## src/rtl/line_rasterizer_if.sv

```systemverilog
// Command and pixel-stream bundle for the Bresenham line rasterizer.
// The master side issues line commands and sinks pixels; the slave side is the rasterizer.
interface line_rasterizer_if #(
    parameter int COORD_W = 10
);
    logic               start;
    logic [COORD_W-1:0] x1;
    logic [COORD_W-1:0] y1;
    logic [COORD_W-1:0] x2;
    logic [COORD_W-1:0] y2;
    logic               cmd_ready;
    logic               busy;
    logic               pix_valid;
    logic               pix_ready;
    logic [COORD_W-1:0] x_out;
    logic [COORD_W-1:0] y_out;
    logic               pix_last;
    logic               done;

    modport master (
        output start, x1, y1, x2, y2, pix_ready,
        input  cmd_ready, busy, pix_valid, x_out, y_out, pix_last, done
    );

    modport slave (
        input  start, x1, y1, x2, y2, pix_ready,
        output cmd_ready, busy, pix_valid, x_out, y_out, pix_last, done
    );
endinterface

```

## src/rtl/line_rasterizer.sv

```systemverilog
// Eight-octant Bresenham line rasterizer: one command in, one pixel per transfer out,
// with pixel-stream backpressure. All outputs come from registers or the state decode.
module line_rasterizer #(
    parameter int COORD_W = 10
) (
    input  logic                 clk_i,
    input  logic                 rst_i,
    line_rasterizer_if.slave     bus
);
    localparam int DW  = COORD_W + 1;  // dx / dy
    localparam int EW  = COORD_W + 2;  // err
    localparam int E2W = COORD_W + 3;  // 2*err

    typedef enum logic [1:0] {
        IDLE  = 2'd0,
        SETUP = 2'd1,
        DRAW  = 2'd2,
        DONE  = 2'd3
    } state_e;

    localparam logic [COORD_W-1:0] ONE = {{(COORD_W-1){1'b0}}, 1'b1};

    state_e                 state_q, state_d;
    logic [COORD_W-1:0]     x1_q, y1_q, x2_q, y2_q;
    logic [COORD_W-1:0]     x1_d, y1_d, x2_d, y2_d;
    logic [COORD_W-1:0]     x_q, y_q, x_d, y_d;
    logic signed [DW-1:0]   dx_q, dy_q, dx_d, dy_d;
    logic                   sx_neg_q, sy_neg_q, sx_neg_d, sy_neg_d;
    logic signed [EW-1:0]   err_q, err_d;

    // Setup arithmetic on the latched endpoints
    logic signed [DW-1:0]   xdiff, ydiff, adx, ndy;
    assign xdiff = $signed({1'b0, x2_q}) - $signed({1'b0, x1_q});
    assign ydiff = $signed({1'b0, y2_q}) - $signed({1'b0, y1_q});
    assign adx   = xdiff[DW-1] ? -xdiff : xdiff;
    assign ndy   = ydiff[DW-1] ? ydiff : -ydiff;

    // Step decision: both tests use the error value from before this step
    logic signed [E2W-1:0]  e2, dx_w, dy_w;
    logic signed [EW-1:0]   dx_e, dy_e, add_x, add_y;
    logic                   step_x, step_y, at_end;

    assign e2     = $signed({err_q, 1'b0});
    assign dx_w   = {{2{dx_q[DW-1]}}, dx_q};
    assign dy_w   = {{2{dy_q[DW-1]}}, dy_q};
    assign dx_e   = {dx_q[DW-1], dx_q};
    assign dy_e   = {dy_q[DW-1], dy_q};
    assign step_x = (e2 >= dy_w);
    assign step_y = (e2 <= dx_w);
    assign add_x  = step_x ? dy_e : {EW{1'b0}};
    assign add_y  = step_y ? dx_e : {EW{1'b0}};
    assign at_end = (x_q == x2_q) && (y_q == y2_q);

    always_comb begin
        state_d  = state_q;
        x1_d     = x1_q;
        y1_d     = y1_q;
        x2_d     = x2_q;
        y2_d     = y2_q;
        x_d      = x_q;
        y_d      = y_q;
        dx_d     = dx_q;
        dy_d     = dy_q;
        sx_neg_d = sx_neg_q;
        sy_neg_d = sy_neg_q;
        err_d    = err_q;
        case (state_q)
            IDLE: begin
                if (bus.start) begin
                    x1_d    = bus.x1;
                    y1_d    = bus.y1;
                    x2_d    = bus.x2;
                    y2_d    = bus.y2;
                    state_d = SETUP;
                end
            end
            SETUP: begin
                dx_d     = adx;
                dy_d     = ndy;
                sx_neg_d = xdiff[DW-1];
                sy_neg_d = ydiff[DW-1];
                err_d    = {adx[DW-1], adx} + {ndy[DW-1], ndy};
                x_d      = x1_q;
                y_d      = y1_q;
                state_d  = DRAW;
            end
            DRAW: begin
                if (bus.pix_ready) begin
                    if (at_end) begin
                        state_d = DONE;
                    end else begin
                        err_d = err_q + add_x + add_y;
                        if (step_x) x_d = sx_neg_q ? (x_q - ONE) : (x_q + ONE);
                        if (step_y) y_d = sy_neg_q ? (y_q - ONE) : (y_q + ONE);
                    end
                end
            end
            DONE:    state_d = IDLE;
            default: state_d = IDLE;
        endcase
    end

    always_ff @(posedge clk_i or posedge rst_i) begin
        if (rst_i) begin
            state_q  <= IDLE;
            x1_q     <= '0;
            y1_q     <= '0;
            x2_q     <= '0;
            y2_q     <= '0;
            x_q      <= '0;
            y_q      <= '0;
            dx_q     <= '0;
            dy_q     <= '0;
            sx_neg_q <= 1'b0;
            sy_neg_q <= 1'b0;
            err_q    <= '0;
        end else begin
            state_q  <= state_d;
            x1_q     <= x1_d;
            y1_q     <= y1_d;
            x2_q     <= x2_d;
            y2_q     <= y2_d;
            x_q      <= x_d;
            y_q      <= y_d;
            dx_q     <= dx_d;
            dy_q     <= dy_d;
            sx_neg_q <= sx_neg_d;
            sy_neg_q <= sy_neg_d;
            err_q    <= err_d;
        end
    end

    assign bus.cmd_ready = (state_q == IDLE);
    assign bus.busy      = (state_q != IDLE);
    assign bus.pix_valid = (state_q == DRAW);
    assign bus.pix_last  = (state_q == DRAW) && at_end;
    assign bus.done      = (state_q == DONE);
    assign bus.x_out     = x_q;
    assign bus.y_out     = y_q;
endmodule

```

## src/flat_wrapper.sv

```systemverilog
// flat-port wrapper written by rule: the top's interface ports become plain ports
module line_rasterizer_flat 
#(
    parameter int COORD_W = 10
)
  (clk_i, rst_i, bus_start, bus_x1, bus_y1, bus_x2, bus_y2, bus_pix_ready, bus_cmd_ready, bus_busy, bus_pix_valid, bus_x_out, bus_y_out, bus_pix_last, bus_done);
  line_rasterizer_if #(.COORD_W(COORD_W)) bus_i ();
  input  logic clk_i;
  input  logic rst_i;
  input wire logic [$bits(bus_i.start)-1:0] bus_start;
  input wire logic [$bits(bus_i.x1)-1:0] bus_x1;
  input wire logic [$bits(bus_i.y1)-1:0] bus_y1;
  input wire logic [$bits(bus_i.x2)-1:0] bus_x2;
  input wire logic [$bits(bus_i.y2)-1:0] bus_y2;
  input wire logic [$bits(bus_i.pix_ready)-1:0] bus_pix_ready;
  output wire logic [$bits(bus_i.cmd_ready)-1:0] bus_cmd_ready;
  output wire logic [$bits(bus_i.busy)-1:0] bus_busy;
  output wire logic [$bits(bus_i.pix_valid)-1:0] bus_pix_valid;
  output wire logic [$bits(bus_i.x_out)-1:0] bus_x_out;
  output wire logic [$bits(bus_i.y_out)-1:0] bus_y_out;
  output wire logic [$bits(bus_i.pix_last)-1:0] bus_pix_last;
  output wire logic [$bits(bus_i.done)-1:0] bus_done;
  assign bus_i.start = bus_start;
  assign bus_i.x1 = bus_x1;
  assign bus_i.y1 = bus_y1;
  assign bus_i.x2 = bus_x2;
  assign bus_i.y2 = bus_y2;
  assign bus_i.pix_ready = bus_pix_ready;
  assign bus_cmd_ready = bus_i.cmd_ready;
  assign bus_busy = bus_i.busy;
  assign bus_pix_valid = bus_i.pix_valid;
  assign bus_x_out = bus_i.x_out;
  assign bus_y_out = bus_i.y_out;
  assign bus_pix_last = bus_i.pix_last;
  assign bus_done = bus_i.done;
  line_rasterizer #(.COORD_W(COORD_W)) u_core (.clk_i(clk_i), .rst_i(rst_i), .bus(bus_i));
endmodule
```

## config.mk

```make
export PLATFORM = asap7
export DESIGN_NAME = line_rasterizer_flat
export DESIGN_NICKNAME = d
export VERILOG_FILES = /design/src/rtl/line_rasterizer_if.sv /design/src/rtl/line_rasterizer.sv /design/src/flat_wrapper.sv
export SDC_FILE = /design/constraint.sdc
export NUM_CORES = 1
export LEC_CHECK = 0
export BUFFER_PORTS_ARGS = -buffer_cell BUFx2_ASAP7_75t_R
export CAP_MARGIN = 30
export CORE_MARGIN = 1.5
export CORE_UTILIZATION = 31
export CORNER = WC
export DETAILED_ROUTE_END_ITERATION = 7
export GPL_ROUTABILITY_DRIVEN = 1
export PLACE_DENSITY = 0.55
export SLEW_MARGIN = 0
export SYNTH_ARGS = -nofsm -noshare
export SYNTH_HDL_FRONTEND = slang
export SYNTH_SLANG_ARGS = --single-unit
```

## constraint.sdc

```tcl
# times in ps, capacitances in fF
create_clock -name clk_i -period 1099 [get_ports clk_i]
set_input_delay 54.95 -clock clk_i [delete_from_list [all_inputs] [get_ports clk_i]]
set_output_delay 54.95 -clock clk_i [all_outputs]
set_load 2 [all_outputs]
```

==> summary by stage, run 1 <==
Run status
The run finished with clean final reports.

Drt
In this run the remaining antenna-violating nets after routing total 0. The initial DRC count is 339. Dividing the detail-routed via count by the number of cells gives 7.21. The wire length per cell is approximately 2.3 um. The number of vias in the routed layout is 9953. The number of detailed-route iterations in the first pass is 4. After detailed routing, the number of remaining DRC violations is 0.

After detailed routing, the total wire length is between 3000 and 4000 um.

Synthesis
The count of cell types in the netlist is 49. Sorting the synthesized cells by area gives the leading types as DFFASRHQNx1, XNOR2x2, AO21x1, OA21x2, NAND2x1. The sequential cell area fraction in the yosys report is 28.6%. Dividing the synthesized area by the synthesized cell count gives 0.133 um^2. Sorting the synthesized cells by how often they occur yields INVx1, AO21x1, DFFASRHQNx1, OA21x2, XNOR2x2. The most frequently used cell type in the post-synthesis netlist is INVx1. The area of the mapped netlist is around 130 um^2. After technology mapping, the gate count stands at between 900 and 1k. The synthesized design spends more area on one cell type than any other, namely DFFASRHQNx1. Among all flip-flop cells after synthesis, the most frequent one is DFFASRHQNx1. The share of Yosys cell area claimed by the top area cell type is approximately 29%. Synthesis inferred 97 register bits. For this run, the number of Yosys warnings is 1. The proportion of synthesized flip-flops having asynchronous set or reset is 100%.

Clocking
The total number of clock tree sinks is 97. Clock-pin slew was measured on the worst setup and hold paths at 50 ps. The maximum root-to-sink buffer count is 2.

The H-tree was split into 3 levels. The clock latency of the later-clocked register in the worst-skew pair is roughly 100 ps. Buffers inserted during clock tree synthesis total 9. The cell at the root of the clock tree is BUFx4. TritonCTS built the clock tree.

Floorplan
The horizontal die dimension is 23.4 um. The die is between 20 and 25 um tall. The placeable core region is around 410 um^2. The floorplan has 75 rows. The number of ports placed on the die boundary is 69. The die covers roughly 550 um^2. The effective utilization at floorplan is 31.2%.

Critical path
The worst setup path is captured at a flip-flop. Walking the worst path, the cells encountered are INVx2 -> MAJx2 -> OA21x2 -> AO221x1 -> AO221x1 -> AO21x1 -> AOI21x1 -> OR2x2 -> BUFx2 -> NOR2x1 -> FAx1 -> OA22x2 -> OA221x2 -> OR2x2 -> OA21x2 -> MAJx2 -> MAJx2 -> MAJx2 -> XNOR2x2 -> NAND2x1 -> AOI22x1. The critical path contains buffers and inverters numbering 2 combined.

The largest individual stage delay along the critical path comes from the cell FAx1. The required time reported for the critical path endpoint is 1168 ps. In this run the worst path has a maximum fanout of 10. The source of the worst register-to-register timing path is u_core.err_q[0]$_DFFE_PP0P_. The critical path class is reg2reg. For flop-to-flop paths, the worst setup slack is ~34 ps. The critical register-to-register path endpoint is u_core.err_q[11]$_DFFE_PP0P_. The type of origin of the critical path is a flip-flop. At the worst endpoint, the arrival time is 1134 ps. The maximum single-stage delay on the critical path is 143 ps.

The most numerous cell type found on the critical path is MAJx2. The cell family contributing the most delay on the critical path is compound AO/OA/AOI/OAI gates. Measured in cells, the most critical reg-to-reg path has a length of 21.

Finish
Once layout is done, the placed cells without fillers occupy 150 um^2. The area overhead of the layout relative to synthesis is 16.3%. After the last flow step, the layout net total stands at 1291. The utilization after layout is 36.3%.

The number of antenna diodes in the final layout is 0. The fraction of final layout cells with drive strength greater than 1 is 43.0%.

Timing
On the final layout, the worst clock skew is 10.4 ps. The number of setup violations in the final report is 0. The count of endpoints failing hold in the final timing report was 0. The actual slew at the worst max-slew pin is 283 ps. The clock period minus final worst setup slack is 1065 ps. In the finished design, the share of the clock period the worst path needs comes to 96.9%. Setup total negative slack on the finished layout was measured at 0 ps. The number of pins exceeding their max-slew limit in the final report came to 0. The worst max-slew margin expressed relative to the limit is about 11%. Setup repair after global routing left no endpoint under its margin.

Timing would allow up to 0.939 GHz.

Hold path
The tightest min-delay check is of the in2reg type. The startpoint identified for the worst hold timing path is bus_y1[7]. The hold path depth is 3.

For hold timing, the worst endpoint is u_core.y1_q[7]$_DFFE_PP0P_.

GRT
After global routing the overflow that remains totals 0. The pin count of the biggest net entering global routing is 56. The number of global-route vias before repair is 8912. The first global-routing pass estimated around 4900 um of wire. Global routing consumed, over all layers together, 6.97% of the routing resources.

Placed design
Routability-driven placement finished with a final weighted congestion of between 0.5 and 0.6. The HPWL after detailed placement is between 2000 and 2500 um. The placed instance area is 141 um^2. Port buffering added 68 buffers.

Flow run
The max capacitance violation total is 0.
per-stage QoR:
stage	instances	hold WS (ps)	worst slack, ps
finish	1381	10.3	33.8
global route	1381	1.20	0.200
CTS	1365	0.167	3.99
detailed placement	1274	95.4	-7.03
global placement	1274	95.2	0.128
floorplan	1066	69.8	-3.16
logic make-up after synthesis:
group | count (synthesis) | synth area share (%)
AOI/OAI and AO/OA | 312 | 27.6
xor gates and xnor gates | 106 | 13.3
adders and majority gates | 49 | 6.19
buffers and inverters | 160 | 6.89
DFF | 97 | 28.6
other | 1 | 0.0340
and+or+nand+nor | 245 | 17.4
worst reg2reg max path: cells and delay by family, from the launching register on:
kind,cells,stage delay (ps)
compound gates,9,344
fa+ha+maj,5,323
simple gates,4,129
flops,1,110
buf+inv,2,80
xor+xnor,1,44
worst max-delay path by stage:
stage | from | endpoint | slack, ps | depth (start not counted)
floorplan | u_core.err_q[2]$_DFFE_PP0P_ | u_core.err_q[11]$_DFFE_PP0P_ | -3 | 23
global placement | u_core.err_q[0]$_DFFE_PP0P_ | u_core.err_q[11]$_DFFE_PP0P_ | 0.1 | 21
detailed placement | u_core.dx_q[0]$_DFFE_PP0P_ | u_core.err_q[11]$_DFFE_PP0P_ | -7 | 21
CTS | u_core.err_q[0]$_DFFE_PP0P_ | u_core.err_q[11]$_DFFE_PP0P_ | 4 | 20
global route | u_core.err_q[0]$_DFFE_PP0P_ | u_core.err_q[11]$_DFFE_PP0P_ | 0.2 | 22
finish | u_core.err_q[0]$_DFFE_PP0P_ | u_core.err_q[11]$_DFFE_PP0P_ | 34 | 21
flip-flops by register name, indices dropped and copies added (netlist names):
register          count
u_core.err_q         12
u_core.x2_q          10
u_core.sx_neg_q       1
u_core.dx_q          10
u_core.x1_q          10
u_core.dy_q          11
u_core.bus.x_out     10
u_core.y2_q          10
u_core.y1_q          10
u_core.sy_neg_q       1
u_core.state_q        2
u_core.bus.y_out     10
cell type report:
type                            count  area [um^2]
Multi-Input combinational cell    712         83.0
Tap cell                          150         4.37
Clock inverter                      5        0.467
Sequential cell                    97         36.8
Clock buffer                       11         1.20
Tie cell                           97         4.24
Fill cell                        2042          263
Inverter                          114         5.25
Timing Repair Buffer              195         14.3
cells in the final DEF, fill, tap and decap left out, types with 10 or more instances in the layout:
cell type,instances
AO221x1,17
AND4x1,16
AND3x1,28
BUFx2,191
OR2x2,14
AND2x2,46
AOI21x1,22
OAI21x1,13
NOR2x1,36
AOI22x1,10
INVx1,100
OR3x1,32
NAND2x1,58
OA211x2,20
TIEHIx1,97
FAx1,21
XOR2x2,26
XNOR2x2,72
MAJx2,28
OA21x2,75
INVx2,12
AO21x1,106
DFFASRHQNx1,97
timing repair:
item | 4_1_cts | 5_1_grt
resized for setup | 0 | 1
hold endpoints to repair | 95 | 6
endpoints found under the setup margin | 1 | 2
setup buffers | 3 | 10
pin swaps | 2 | 5
hold buffers | 72 | 6
cloned | 0 | 0
routing by layer:
metal / GRT usage [%] / vias to the layer above / wire length (um)
M3: 14.7 / 468 / 1650
M6: 0 / 0 / 0
M1: - / 3699 / -
M2: 16.2 / 5731 / 1300
M7: 0 / - / 0
M4: 1.39 / 55 / 218
M5: 1.44 / 0 / 61
Power of run 1 is left out: the tool's default activity adds up to more than one toggle a clock period on the data nets, which glitch-free logic cannot reach.
==> run 2: changes to the inputs <==
--- a/config.mk
+++ b/config.mk
@@ -7,6 +7,7 @@
 export LEC_CHECK = 0
 export BUFFER_PORTS_ARGS = -buffer_cell BUFx2_ASAP7_75t_R
 export CAP_MARGIN = 30
+export CORE_ASPECT_RATIO = 0.6
 export CORE_MARGIN = 1.5
 export CORE_UTILIZATION = 31
 export CORNER = WC
==> run 2 against run 1 <==
Cell count decreased by 3.6%. Via count increased by 3.6%. Die area increased by 0.74%. Core utilization increased by 0.13 points. Flip-flop and latch count unchanged. Critical path type unchanged. Critical path depth decreased by 2.
==> summary by stage, run 2 (synthesized netlist as in run 1, its figures left out) <==
Run status
The run finished with clean final reports.

Finish
The fraction of final layout cells with drive strength greater than 1 is 40.8%. The number of flip-flops under the largest register name is 12. The multi-input combinational cells in the finished layout cover a total of 83.0 um^2. u_core.err_q holds more flip-flops than any other register.

The library cell used most frequently in the layout, excluding fill and tap cells, is BUFx2. The area overhead of the layout relative to synthesis is 14.3%. The number of antenna diodes is 0. Counting the fill cells in the layout gives roughly 2.0k. The net count of the finished layout is approximately 1.2k. The finished layout holds 1331 standard cells, fillers aside. The largest registers in the layout are u_core.err_q: 12 flops, u_core.dy_q: 11 flops.

The utilization after layout is 36.4%. The top cell types in the final layout, fill and taps aside, are BUFx2, AO21x1, INVx1. The area used by sequential logic in the layout is 36.8 um^2.

Critical path
STA puts the critical path data arrival time at 1110 ps. The startpoint identified for the worst register-to-register timing path is u_core.err_q[0]$_DFFE_PP0P_. For the worst flop-to-flop path, the logic depth is 19. The launch point of the worst path is u_core.err_q[0]$_DFFE_PP0P_.

The worst setup path is captured at a flip-flop. The required time reported for the critical path endpoint is 1149 ps. The worst setup path is launched from a flip-flop.

The critical path in this run is classified as reg2reg. The register-to-register setup slack is 39 ps. In this run the worst path has a maximum fanout of 14. The critical register-to-register path endpoint is u_core.err_q[11]$_DFFE_PP0P_.

Timing
The post-route worst hold slack is 3.35 ps. Setup violations remaining at the end of the flow were counted as 0. The number of pins exceeding their max-slew limit in the final report is 0. The count of endpoints failing hold in the final timing report is 0.

The portion of the clock cycle consumed by the worst path in the final layout is 96.4%. The sum of negative setup slack is 0 ps. Timing would allow up to ~0.94 GHz. The worst setup skew after layout is 7.20 ps. In this run the tightest slew margin relative to its limit is 9.10%.

The clock period minus final worst setup slack is 1060 ps. The actual slew at the worst max-slew pin is roughly 290 ps.

Placed design
The number of placed cells counting well taps is 1270. The count of buffers from port buffering is 68. The congestion estimate from routability-driven global placement came to slightly below 0.6. The HPWL after detailed placement is between 2000 and 3000 um.

Drt
The M3 wire length is 1330 um. The wire length per cell is approximately 2.8 um. Summed over all nets, wire length on M4 after detailed routing comes to around 570 um. The wire length on M2 is 1710 um. The number of vias in the routed layout is 10.3k. The initial DRC count is just over 200. The first detailed-routing pass took 4 iterations. The final routed DRC violation total is 0.

The wire length after detailed routing is between 3000 and 4000 um. Once detail routing completed, the nets flagged for antenna violations numbered 0. Using the TritonRoute via totals, the vias-per-cell ratio works out to 7.75.

Hold path
The worst hold path class is in2reg. The path with the worst hold slack has its endpoint at u_core.y1_q[8]$_DFFE_PP0P_. The beginning of the worst hold path is bus_y1[8]. The hold path depth is 2.

GRT
The global-route wire length before repair is 5300 um. The number of global-route vias before repair is between 8k and 9k. The pin count of the biggest net entering global routing is around 70.

After global routing the overflow that remains totals 0. The total global-route track usage is 7.96%.

Floorplan
The horizontal die dimension is roughly 29 um. Measured along the y axis, the die boundary spans 18.8 um. The number of ports placed on the die boundary is 69. Row generation in the floorplan step produced 57 rows. The placeable core region is 404 um^2. The area enclosed by the die boundary is 550 um^2. The initial utilization of the core area, before any placement, comes to about a third.

Clocking
The clock latency of the later-clocked register in the worst-skew pair is 87 ps. Clock tree synthesis found a total of 97 sinks. The clock passes through at most 2 buffers. TritonCTS built the clock tree. The cell at the root of the clock tree is BUFx8.

The number of buffers inserted during clock tree synthesis is 9. The H-tree depth is 3. Clock-pin slew was measured on the worst setup and hold paths at 30 ps.

Flow run
The max capacitance violation total is 0.
-- run 2: cell count changes in the layout (fill, tap and decap cells not counted), sizes merged --
| cell | change |
|---|---|
| INV | -1 |
| BUF | -42 |
-- run 2: layout make-up --
| cell class | instances | area share, % |
|---|---|---|
| Multi-Input combinational cell | 712 | 56.4 |
| Sequential cell | 97 | 25.0 |
| Timing Repair Buffer | 152 | 7.61 |
| Inverter | 114 | 3.56 |
| Tie cell | 97 | 2.88 |
| Tap cell | 143 | 2.83 |
| Clock buffer | 12 | 1.38 |
| Clock inverter | 4 | 0.287 |
-- run 2: worst max path at each step --
stage | end | slack [ps] | depth (start not counted)
floorplan | u_core.err_q[11]$_DFFE_PP0P_ | -3 | 23
global placement | u_core.err_q[11]$_DFFE_PP0P_ | 7 | 20
detailed placement | u_core.err_q[11]$_DFFE_PP0P_ | -8 | 20
CTS | u_core.err_q[11]$_DFFE_PP0P_ | 2 | 22
global route | u_core.err_q[11]$_DFFE_PP0P_ | -8 | 20
finish | u_core.err_q[11]$_DFFE_PP0P_ | 39 | 19
-- run 2: metal layers --
layer / share of wire, % / vias to the layer above / track usage, %
M4: 15 / 71 / 4.33
M2: 46 / 5853 / 22.4
M3: 36 / 770 / 11.6
M5: 2.0 / 7 / 1.16
M1: - / 3614 / -
M7: 0 / - / 0
M6: 0.11 / 0 / 0
-- run 2: what timing repair did --
| action | 4_1_cts | 5_1_grt |
|---|---|---|
| setup buffers | 0 | 10 |
| hold buffers | 33 | 2 |
| pin swaps | 2 | 5 |
| endpoints found under the setup margin | 1 | 2 |
| endpoints found under the hold margin | 51 | 2 |
| gates cloned | 0 | 0 |
| gates resized for setup | 0 | 3 |
-- run 2: worst max-delay path, cell delays in order, from the launching register on --
cell	delay (ps)
DFFASRHQNx1	111
MAJx2	54
OA211x2	53
OR4x1	56
AO221x1	47
AOI211x1	22
OA21x2	47
BUFx4f	51
NOR2x1	32
FAx1	133
MAJx2	69
OA221x2	49
OR2x2	39
OA21x2	38
MAJx2	46
MAJx2	46
MAJx2	46
XNOR2x2	44
NAND2x1	15
AOI22x1	24
-- run 2: through the flow --
| stage | setup WS [ps] | area (um^2) |
|---|---|---|
| finish | 39.2 | 147 |
| global route | -7.68 | 147 |
| CTS | 2.42 | 146 |
| detailed placement | -7.83 | 141 |
| global placement | 7.39 | 141 |
| floorplan | -3.16 | 133 |
Power of run 2 is left out for the same reason.
==> run 3: changes to the inputs <==
--- a/config.mk
+++ b/config.mk
@@ -5,10 +5,11 @@
 export SDC_FILE = /design/constraint.sdc
 export NUM_CORES = 1
 export LEC_CHECK = 0
+export ABC_AREA = 1
 export BUFFER_PORTS_ARGS = -buffer_cell BUFx2_ASAP7_75t_R
 export CAP_MARGIN = 30
 export CORE_ASPECT_RATIO = 0.6
-export CORE_MARGIN = 1.5
+export CORE_MARGIN = 3
 export CORE_UTILIZATION = 31
 export CORNER = WC
 export DETAILED_ROUTE_END_ITERATION = 7
==> run 3 against run 2 <==
Synthesized area is 3.0% higher. Fmax rose by 1.3%. Flip-flop and latch count did not move. Via count is 7.4% lower. Die area increased by 31%. Critical path type unchanged. Critical endpoint is now u_core.err_q[10]$_DFFE_PP0P_.
==> summary by stage, run 3 <==
Run status
The flow ran to the end, and the final reports show no timing, DRC or antenna violations.

Timing
For the pin with the worst max-slew slack, the measured transition is roughly 260 ps. Measured against its own limit, the worst slew margin works out to about a fifth. The post-route worst hold slack is 2.82 ps. The count of endpoints failing hold in the final timing report is 0. For this run, the top clock speed supported by timing is between 0.9 and 1 GHz. The number of pins exceeding their max-slew limit in the final report is 0. The clock period minus final worst setup slack is 1046 ps. The number of setup violations in the final report is 0. Setup repair after global routing left no endpoint under its margin. The final critical path takes up 95.2% of the cycle. The worst setup skew after layout is approximately 7.2 ps. Setup total negative slack on the finished layout was measured at 0 ps.

Clocking
Counting every sink on the clock net gives 97. The clock-pin transition on the worst setup and hold timing paths is between 20 and 30 ps. TritonCTS built the clock tree.

The post-cts resize count is 0. The H-tree depth is 3. The later pin in the worst-skew pair is clocked with a latency of 85 ps. The cell at the root of the clock tree is BUFx8.

Counting along the longest clock path gives a buffer depth of 2. The number of buffers inserted during clock tree synthesis is 9.

Critical path
The largest fanout of any net on the critical path is 6. The critical path class is reg2reg. The type of origin of the critical path is a flip-flop. The launch point of the worst path is u_core.err_q[8]$_DFFE_PP0P_. The endpoint kind of the worst setup timing path is a flip-flop. For the worst setup path, the data required time is 1155 ps.

The worst register-to-register path begins at u_core.err_q[8]$_DFFE_PP0P_. The endpoint arrival time on the critical path is ~1100 ps.

Floorplan
The die covers 720 um^2. The number of cell rows is 58. The number of ports placed on the die boundary is 69. The placeable core region is about 420 um^2.

The initial utilization of the core area, before any placement, comes to 31.8%. The horizontal die dimension is around 33 um. The die extent in y is ~22 um.

Synthesis
The sequential cell area fraction in the yosys report is 27.8%. The biggest area contributor in the post-synthesis netlist is DFFASRHQNx1. Each instance of the synthesized netlist takes up on average approximately 0.12 um^2.

Sorting the synthesized cells by how often they occur yields NOR2x1, INVx1, AO21x1, DFFASRHQNx1, XOR2x2. In the post-synthesis netlist, the cell with the most instances is NOR2x1. Synthesis handed over a netlist of 1085 instances.

Ranked by total cell area, the synthesized netlist is headed by DFFASRHQNx1, NOR2x1, AO21x1, XOR2x2, INVx1. The count of cell types in the netlist is 41. The synthesized netlist occupies a cell area of 132 um^2. The count of warnings emitted by yosys is 1. The share of Yosys cell area claimed by the top area cell type is roughly 28%.

Among all flip-flop cells after synthesis, the most frequent one is DFFASRHQNx1. The proportion of synthesized flip-flops having asynchronous set or reset is 100%. The synthesized flop and latch total is 97.

Finish
In the layout the commonest cells are NOR2x1, INVx1, AO21x1. The largest registers in the layout are u_core.err_q: 12 flops, u_core.dy_q: 11 flops. The fraction of final layout cells with drive strength greater than 1 is 28.1%. The register with the most flip-flops in the layout has 12 of them.

The register with the most flip-flops is u_core.err_q. The repair_antennas step left the layout with diodes totalling 0. The area overhead of the layout relative to synthesis is 12.5%. The library cell used most frequently in the layout, excluding fill and tap cells, is NOR2x1. At the end of the flow, the number of nets in the layout was roughly 1.3k.

Drt
Dividing the detail-routed wire length by the instance count gives 2.22 um. The detailed-route vias per instance is approximately 6.7. For this run, design rule violations remaining after detail routing come to 0.

The detail route stage leaves a number of antenna-violating nets equal to 0. The initial DRC count is 180. Wire segments on M3 add up to 1220 um in the final route. The routed design uses 268 um of M4 wire. For this block, the routed nets add up to around 3200 um of wire.

The number of vias in the routed layout is roughly 9.6k. Before antenna repair, the detailed router went through 4 iterations. The wire length on M2 is roughly 1600 um.

Placed design
At the end of routability-driven placement, the weighted congestion stood at 0.566. The HPWL after detailed placement is roughly 2600 um. The count of buffers from port buffering is 68.

GRT
After global routing the overflow that remains totals 0. The pin count of the biggest net entering global routing is 65. The number of global-route vias before repair is 8252. Global routing consumed, over all layers together, about 5.3% of the routing resources. The first global-routing pass estimated 4790 um of wire.

Flow run
The tool flagged a number of max-cap violations equal to 0.

Hold path
The worst hold path class is in2async.
-- run 3: timing repair --
action	4_1_cts	5_1_grt
endpoints found under the hold margin	40	0
hold buffers	40	0
setup buffers	0	0
-- run 3: path summary, 6_finish.rpt --
check | slack [ps] | to | cells after the start
worst min-delay path | 3 | u_core.y1_q[1]$_DFFE_PP0P_ | 2
worst min register to register | 103 | u_core.err_q[8]$_DFFE_PP0P_ | 2
worst max register to register | 53 | u_core.err_q[10]$_DFFE_PP0P_ | 22
worst max-delay path | 53 | u_core.err_q[10]$_DFFE_PP0P_ | 22
max in group asynchronous | 881 | u_core.bus.x_out[6]$_DFFE_PP0P_ | 3
min in group clk_i | 10 | u_core.state_q[0]$_DFFE_PP0P_ | 3
-- run 3: per-stage QoR --
stage	area (um^2)	setup WS, ps	utilization [%]	instances
floorplan	137	82.7	-	1181
global placement	144	76.0	34.5	1373
detailed placement	144	65.5	34.5	1373
CTS	149	61.7	35.8	1429
global route	149	16.5	35.8	1429
finish	149	52.9	35.8	1429
-- run 3: final cells by class --
class	instances	area, um^2
inverter	167	7.68
fill	2117	268
tie	97	4.24
sequential	97	36.8
tap	146	4.26
timing repair buffer	124	9.20
clock inverter	5	0.481
multi-input combinational	782	84.7
clock buffer	11	1.82
-- run 3: per-layer routing --
metal  part of all wire [%]  global-route usage, %
M7                        0                      0
M6                        0                      0
M5                      3.1                   1.32
M4                      8.4                   1.61
M3                       38                   8.20
M2                       50                   15.0
-- run 3: worst max-delay path: stages, from the launching register on --
cell and delay (ps):
DFFASRHQNx1 95, INVx1 64, OR2x2 51, AND4x1 54, AND4x1 53, OR3x1 38, OA21x2 52, INVx1 43
NOR2x1 33, FAx1 99, NOR2x1 42, INVx1 29, OA21x2 35, INVx1 12, OA21x2 40, AND3x1 32
OA21x2 42, AO21x1 42, AO21x1 36, AO21x1 34, XOR2x2 51, AOI21x1 15, AOI21x1 23
-- run 3: logic make-up (layout without fill, tap and decap cells) --
kind of cell | count (synthesis) | after routing | share of synthesized area, %
flops | 97 | 97 | 27.8
xor+xnor | 98 | 98 | 11.9
compound gates | 286 | 286 | 22.0
other cells | 1 | 97 | 0.0330
buf+inv | 205 | 307 | 8.32
simple gates | 367 | 367 | 25.8
fa+ha+maj | 31 | 31 | 4.23
Power of run 3 is left out for the same reason.
